--- config.mk ---
export PLATFORM = ihp-sg13g2
export DESIGN_NAME = traffic_button_ctrl
export DESIGN_NICKNAME = d
export VERILOG_FILES = /design/src/rtl/traffic_button_ctrl.sv
export SDC_FILE = /design/constraint.sdc
export NUM_CORES = 1
export LEC_CHECK = 0
export ABC_AREA = 1
export BUFFER_PORTS_ARGS = -buffer_cell sg13g2_buf_2
export CORE_AREA = 24 24 87 90
export CTS_CLUSTER_SIZE = 7
export DETAILED_ROUTE_END_ITERATION = 16
export DIE_AREA = 0 0 111 114
export SLEW_MARGIN = 40
export SYNTH_ARGS = -nofsm -noshare
export SYNTH_HDL_FRONTEND = slang
export SYNTH_SLANG_ARGS = --single-unit
--- constraint.sdc ---
create_clock -name clk -period 2.18 [get_ports clk]
set_clock_uncertainty 0.2 [all_clocks]
set_input_delay 0.327 -clock clk [delete_from_list [all_inputs] [get_ports clk]]
set_output_delay 0.327 -clock clk [all_outputs]
set_load 0.02 [all_outputs]
--- src/rtl/traffic_button_ctrl.sv ---
// traffic_button_ctrl: single-intersection main-road light controller with a
// pedestrian request button. Main road cycles GREEN -> YELLOW -> RED on fixed
// timers; an accepted button press during GREEN cuts green short, and a
// cooldown window after any accepted press ignores further presses.
`timescale 1ns/1ps

module traffic_button_ctrl #(
  parameter int unsigned GREEN_TIME  = 25,
  parameter int unsigned YELLOW_TIME = 5,
  parameter int unsigned RED_TIME    = 10,
  parameter int unsigned COOLDOWN    = 20
) (
  input  logic       clk,
  input  logic       rst_n,
  input  logic       ped_btn,
  output logic [1:0] main_light,
  output logic       ped_light
);

  // Counters are sized for the largest duration so one width serves all.
  localparam int unsigned MAX_GY  = (GREEN_TIME > YELLOW_TIME) ? GREEN_TIME : YELLOW_TIME;
  localparam int unsigned MAX_RC  = (RED_TIME > COOLDOWN) ? RED_TIME : COOLDOWN;
  localparam int unsigned MAX_ALL = (MAX_GY > MAX_RC) ? MAX_GY : MAX_RC;
  localparam int unsigned CW      = $clog2(MAX_ALL + 1);

  localparam logic [CW-1:0] GREEN_LAST  = CW'(GREEN_TIME - 1);
  localparam logic [CW-1:0] YELLOW_LAST = CW'(YELLOW_TIME - 1);
  localparam logic [CW-1:0] RED_LAST    = CW'(RED_TIME - 1);
  localparam logic [CW-1:0] CD_LOAD     = CW'(COOLDOWN);

  typedef enum logic [1:0] {
    GREEN  = 2'd0,
    YELLOW = 2'd1,
    RED    = 2'd2
  } state_t;

  state_t        state;
  logic [CW-1:0] r_timer;
  logic [CW-1:0] r_cooldown;
  logic          r_btn_d;

  logic w_press;
  logic w_accept;

  // A held button produces a single press; presses only count outside cooldown.
  assign w_press  = ped_btn & ~r_btn_d;
  assign w_accept = w_press & (r_cooldown == '0);

  // Button delay register for rising-edge detection.
  // NOTE: sequential state uses non-blocking assignments so every register
  // samples pre-edge values regardless of statement order.
  always_ff @(posedge clk or negedge rst_n) begin
    if (!rst_n) r_btn_d <= 1'b0;
    else        r_btn_d <= ped_btn;
  end

  // Cooldown: load on an accepted press, then count down and hold at zero.
  always_ff @(posedge clk or negedge rst_n) begin
    if (!rst_n) begin
      r_cooldown <= '0;
    end else if (w_accept) begin
      r_cooldown <= CD_LOAD;
    end else if (r_cooldown != '0) begin
      r_cooldown <= r_cooldown - 1'b1;
    end
  end

  // Phase FSM with its phase timer; timer clears on every state change.
  always_ff @(posedge clk or negedge rst_n) begin
    if (!rst_n) begin
      state   <= GREEN;
      r_timer <= '0;
    end else begin
      case (state)
        GREEN: begin
          if (w_accept || (r_timer == GREEN_LAST)) begin
            state   <= YELLOW;
            r_timer <= '0;
          end else begin
            r_timer <= r_timer + 1'b1;
          end
        end
        YELLOW: begin
          if (r_timer == YELLOW_LAST) begin
            state   <= RED;
            r_timer <= '0;
          end else begin
            r_timer <= r_timer + 1'b1;
          end
        end
        RED: begin
          if (r_timer == RED_LAST) begin
            state   <= GREEN;
            r_timer <= '0;
          end else begin
            r_timer <= r_timer + 1'b1;
          end
        end
        default: begin
          // Unused encoding 3 falls back to a clean GREEN phase.
          state   <= GREEN;
          r_timer <= '0;
        end
      endcase
    end
  end

  // Lamp decode from the current state.
  // NOTE: every combinational output gets a default first so no path can
  // leave it unassigned and infer a latch.
  always_comb begin
    main_light = 2'b01;
    ped_light  = 1'b0;
    case (state)
      GREEN:   main_light = 2'b01;
      YELLOW:  main_light = 2'b10;
      RED: begin
        main_light = 2'b00;
        ped_light  = 1'b1;
      end
      default: main_light = 2'b01;
    endcase
  end

endmodule

==> impl_metrics.ini, run 1 <==
[drt]
via_count = 503
drt-total-wl_um = 1760
ant_nets = 0
via_per_inst = 5.99
drt_drc_violations_left = 0
wl_metal4_um = 30
dr.pass1.iters = 4
metal2Wirelength_um = 938
wl_per_cell_um = 20.9
metal3WireLength_um = 790
dr.max_layer_used = Metal4
dr.first_iter.drc_count = 39

[layout]
final_cells = 84
drive_gt1_share_pct = 15.5
num_antenna_cells = 0
final_net_count = 88
area_growth_pct = 7.44
final_util_pct = 32.4
fill_cells = 264

[die]
die_h_um = 114
coreArea_um2 = 3800
num_rows = 16
start_util_pct = 30.2
taps = 0
die_x_um = 111
die_area_um2 = 12700
ioPinCount = 6

[status]
run_status = finished clean

[pwr]
ir_drop_mv = 2.98
p_leak_nw = 163
p_per_area_nw_per_um2 = 678

[sta]
drv_slew = 0
min_period_ns = 1.28
setup-tns-final_ns = 0
tightest_slew_ns = 0.221
hold_viol_final = 0
setup_violations = 0
slew-limit-headroom_pct = 91.2
drv_fanout = 0
timing.final.crit_share_pct = 58.9
fmax_mhz = 779
rsz0062_at_grt = no

[clocking]
cts_setup_buffers = 0
cts_root_buffer = buf_2
path_clk_slew_ns = 0.08
ctsResizeCount = 0
cts_tree = built
clk_latency_ns = 0.17
cts-htree-levels = 1
cts_hold_buf = 0
cts_sinks = 13
cts-buffers-inserted = 3
clockBufferDepth = 2

[critical_path]
cp-start-kind = register
crit_path_max_fanout = 4
crit_top_cell = nor2_1
crit_path_cell_trace = inv_1 -> nor2_1 -> nor2_1 -> buf_2
crit_arrival_ns = 0.76
cp_slowest_cell = dfrbpq_1
crit_type = reg -> out
endpoint_kind = output pin
crit_required_ns = 1.65
reg2reg_depth = 5
critical_path.max_stage_delay_ns = 0.20

[min_path]
hp-class = in -> reg
holdPathStages = 1

[global_route]
antenna_found_initial = 0
overflow = 0
grt_use_total_pct = 2.24
grt_max_degree = 8
grt_pass1_wl_um = 3070
grt_pass1_vias = 513

[run]
cap_viol_max_count = 0

[yosys]
synth_area_um2 = 1150
syn_inst = 74
ys_seq_area_share_pct = 55.5
synth.distinct_cells = 18
synth_nets = 77
ys_seq_elements = 13
ys.warnings.count = 1
postSynthAreaPerCell_um2 = 15.5

[place]
io_buffers = 5
gp_congestion = 0.463
place_inst = 80
dpl.hpwl_um = 1380
==> logic make-up (layout without fill, tap and decap cells) <==
logic type	count (synthesis)	after routing	synth area share (%)
XOR/XNOR	3	3	3.80
buffers and inverters	13	23	6.17
AO/OA/AOI/OAI	12	12	9.97
AND/OR/NAND/NOR	33	33	24.5
flip-flops	13	13	55.5
==> final timing paths <==
check,start,end,slack (ns)
max,state[0],main_light[0],0.90
min,ped_btn,r_btn_d,0.04
max reg2reg,r_cooldown[0],r_cooldown[1],1.10
min reg2reg,r_cooldown[3],r_cooldown[3],0.11
max in group asynchronous,rst_n,r_timer[4],1.30
min in group asynchronous,rst_n,r_timer[2],0.19
==> through the flow <==
step	area, um2	setup slack [ns]	hold slack (ns)	power, mW
2_1_floorplan	1150	1.07	0.0637	0.687
3_3_place_gp	1200	1.05	0.0936	0.758
3_5_place_dp	1200	1.03	0.0933	0.763
4_1_cts	1230	0.881	0.0354	0.838
5_1_grt	1230	0.799	0.0219	0.897
6_report	1230	0.896	0.0409	0.835
==> synthesized netlist by cell type <==
library cell / number / area, um2
a22oi_1: 1 / 10.8
nand2b_1: 1 / 9.07
xnor2_1: 2 / 29.0
o21ai_1: 2 / 18.1
nand2_1: 9 / 65.3
a21o_1: 1 / 12.7
nor2b_1: 1 / 9.07
nand4_1: 1 / 10.9
nor3_2: 1 / 16.3
a21oi_1: 8 / 72.6
dfrbpq_1: 13 / 637
nor3_1: 4 / 36.3
nor2_2: 3 / 32.7
xor2_1: 1 / 14.5
nand3_1: 2 / 18.1
nor2_1: 10 / 72.6
inv_1: 13 / 70.8
nand2_2: 1 / 10.9
==> area by class of cell <==
type	count	area, um2	share of cell area, %
Sequential cell	13	637	51.7
Multi-Input combinational cell	48	439	35.6
Inverter	13	70.8	5.74
Timing Repair Buffer	6	52.6	4.27
Clock buffer	3	27.2	2.21
Clock inverter	1	5.44	0.442
==> cell usage in the layout, fill, tap and decap left out <==
cell type / instances
inv_1: 14
dfrbpq_1: 13
nor2_1: 10
nand2_1: 9
a21oi_1: 8
buf_2: 8
nor3_1: 4
nor2_2: 3
nand3_1: 2
xnor2_1: 2
o21ai_1: 2
nand4_1: 1
nor2b_1: 1
nand2_2: 1
a22oi_1: 1
xor2_1: 1
nor3_2: 1
a21o_1: 1
nand2b_1: 1
buf_1: 1
==> report_power, final <==
| group | switching [mW] | internal [mW] |
|---|---|---|
| Sequential | 0.0506 | 0.455 |
| Clock | 0.0500 | 0.0291 |
| Combinational | 0.153 | 0.0966 |
| Total | 0.254 | 0.581 |
==> flip-flops by register name, indices dropped and copies added, names as in the netlist <==
signal	cells
state	2
r_btn_d	1
r_cooldown	5
r_timer	5
==> per-layer routing <==
metal   vias up  track usage (%)
Metal1      265                -
Metal2      230             5.44
Metal3        8             3.72
Metal4        0                0
Metal5        -                0
==> critical path, delay by kind of cell (launching register included) <==
kind | cells | cell delay, ns
buf+inv | 2 | 0.15
flops | 1 | 0.20
simple gates | 2 | 0.23
Note: power is estimated with default switching activity, not from simulation.
==> run 2, diff against run 1 <==
- clock period: 2.18 -> 1.25 ns (I/O delays scaled with it)
==> run 2 against run 1 <==
  * Hold slack about the same
  * Wire length decreased by 3.4%
  * Via count decreased by 0.99%
  * Core utilization increased by 0.67 points
  * Non-clock buffer count increased by 1
  * Largest cell class unchanged
  * First-iteration DRC count increased by 59%
  * Highest routed layer unchanged
  * Combinational power increased by 75%
==> impl_metrics.ini, run 2 (same netlist as run 1, synthesis figures left out) <==
[layout]
final_util_pct = 33.1
drive_gt1_share_pct = 18.8
num_antenna_cells = 0
final_common_cell = inv_1
fill_cells = 256
area_growth_pct = 9.65
top_regs = r_cooldown x5, r_timer x5, state x2
final_cell_area_um2 = 1260
final_cell_mix = inv_1, dfrbpq_1, nand2_1, buf_2
final_net_count = 89

[sta]
drv_slew = 0
timing.final.crit_share_pct = 93.6
fmax_mhz = 855
fin_hold_ws_ns = 0.0411
setup-tns-final_ns = 0
setup_violations = 0
setup_ws_ns = 0.0805
drv_fanout = 0
rsz0062_at_grt = no
slew-limit-headroom_pct = 92.6
tightest_slew_ns = 0.186
min_period_ns = 1.17
hold_viol_final = 0

[critical_path]
crit_type = in -> reg
crit_path_max_fanout = 6
crit_arrival_ns = 1.03
crit_required_ns = 1.11
crit_family = buffers and inverters
critical_path.max_stage_delay_ns = 0.34
path_buf_inv = 3
endpoint_kind = register
cp-start-kind = input port
cp_slowest_cell = dlygate4sd3_1
crit_path_cell_trace = dlygate4sd3_1 -> buf_2 -> inv_1 -> nor2_2 -> nand4_1 -> nand2_2 -> nand2_1 -> nand2b_1

[die]
die_x_um = 111
start_util_pct = 30.2
ioPinCount = 6
coreArea_um2 = 3800
taps = 0
die_area_um2 = 12700
die_h_um = 114
num_rows = 16

[run]
cap_viol_max_count = 0

[global_route]
metal2_usage_pct = 5.09
use_metal4_pct = 0
antenna_found_initial = 0
top_usage_layer = Metal2
grt_pass1_vias = 531
grt_pass1_wl_um = 2970
grt_max_degree = 8
gr-usage-metal3_pct = 3.67
overflow = 0
grt_use_total_pct = 2.14

[drt]
metal2Wirelength_um = 889
ant_nets = 0
drt-total-wl_um = 1700
via_per_inst = 5.86
drt_drc_violations_left = 0
dr.pass1.iters = 4
dr.first_iter.drc_count = 62
wl_metal4_um = 23
wl_per_cell_um = 20.0
metal3WireLength_um = 787
via_count = 498

[pwr]
p_per_area_nw_per_um2 = 1160
ir_drop_mv = 4.16
p_sw_mw = 0.442
combPwrFrac_pct = 30.0
swShare_pct = 30.3
p_int_mw = 1.02
p_leak_nw = 163
p_seq_share_pct = 60.6
clkPwrFrac_pct = 9.5

[clocking]
path_clk_slew_ns = 0.08
cts_tree = built
cts_root_buffer = buf_2
clockBufferDepth = 2
cts-htree-levels = 1
clk_latency_ns = 0.17
cts-buffers-inserted = 3
cts_sinks = 13

[place]
gp_congestion = 0.463
dpl_worst_slack_ns = 0.213
io_buffers = 5
dpl.hpwl_um = 1290
dpl_cell_area_um2 = 1200

[min_path]
hp-class = in -> async

[status]
run_status = finished clean
[run 2: cell types whose count changed in the layout (fill, tap and decap cells not counted), sizes merged]
cell         previous run  this run
dlygate4sd3             0         1
[run 2: repair_timing]
item / CTS / global route
gates resized for setup: 0 / 2
endpoints found under the hold margin: 1 / 0
setup buffers: 0 / 0
hold buffers: 1 / 0
endpoints found under the setup margin: 0 / 3
[run 2: through the flow]
step                      power, mW  std cells
after global placement         1.32         80
after detailed placement       1.33         80
after global routing           1.56         85
after CTS                      1.46         85
after floorplan                1.20         74
final                          1.46         85
[run 2: per-layer routing]
metal	vias up	share of wire (%)
Metal3	9	46
Metal4	0	1.4
Metal2	223	52
Metal5	-	0
Metal1	266	-
[run 2: worst paths after layout]
check / start / end / slack [ns] / cells past startpoint
min reg2reg: r_timer[0] / r_timer[0] / 0.11 / 1
min in group clk: r_timer[0] / r_timer[0] / 0.11 / 1
max: ped_btn / state[0] / 0.08 / 8
max in group asynchronous: rst_n / state[1] / 0.61 / 2
min: rst_n / r_timer[3] / 0.04 / 1
max reg2reg: r_cooldown[0] / r_cooldown[1] / 0.18 / 5
[run 2: worst reg2reg max path, delay by kind of cell (launching register included)]
family           cells  stage delay, ns
XOR/XNOR             1            0.10
flip-flops           1            0.24
AND/OR/NAND/NOR      4            0.43
[run 2: power by group through the flow]
stage,Combinational (mW),Sequential [mW],Clock [mW]
CTS,0.439,0.882,0.143
floorplan,0.325,0.873,0
detailed placement,0.436,0.893,0
global placement,0.427,0.889,0
global route,0.502,0.901,0.161
finish,0.438,0.884,0.138
[run 2: layout make-up]
class | count | area (um2) | share of cell area, %
clock buffer | 3 | 27.2 | 2.16
timing repair buffer | 7 | 70.8 | 5.63
clock inverter | 1 | 5.44 | 0.433
multi-input combinational | 48 | 446 | 35.5
sequential | 13 | 637 | 50.6
inverter | 13 | 70.8 | 5.63
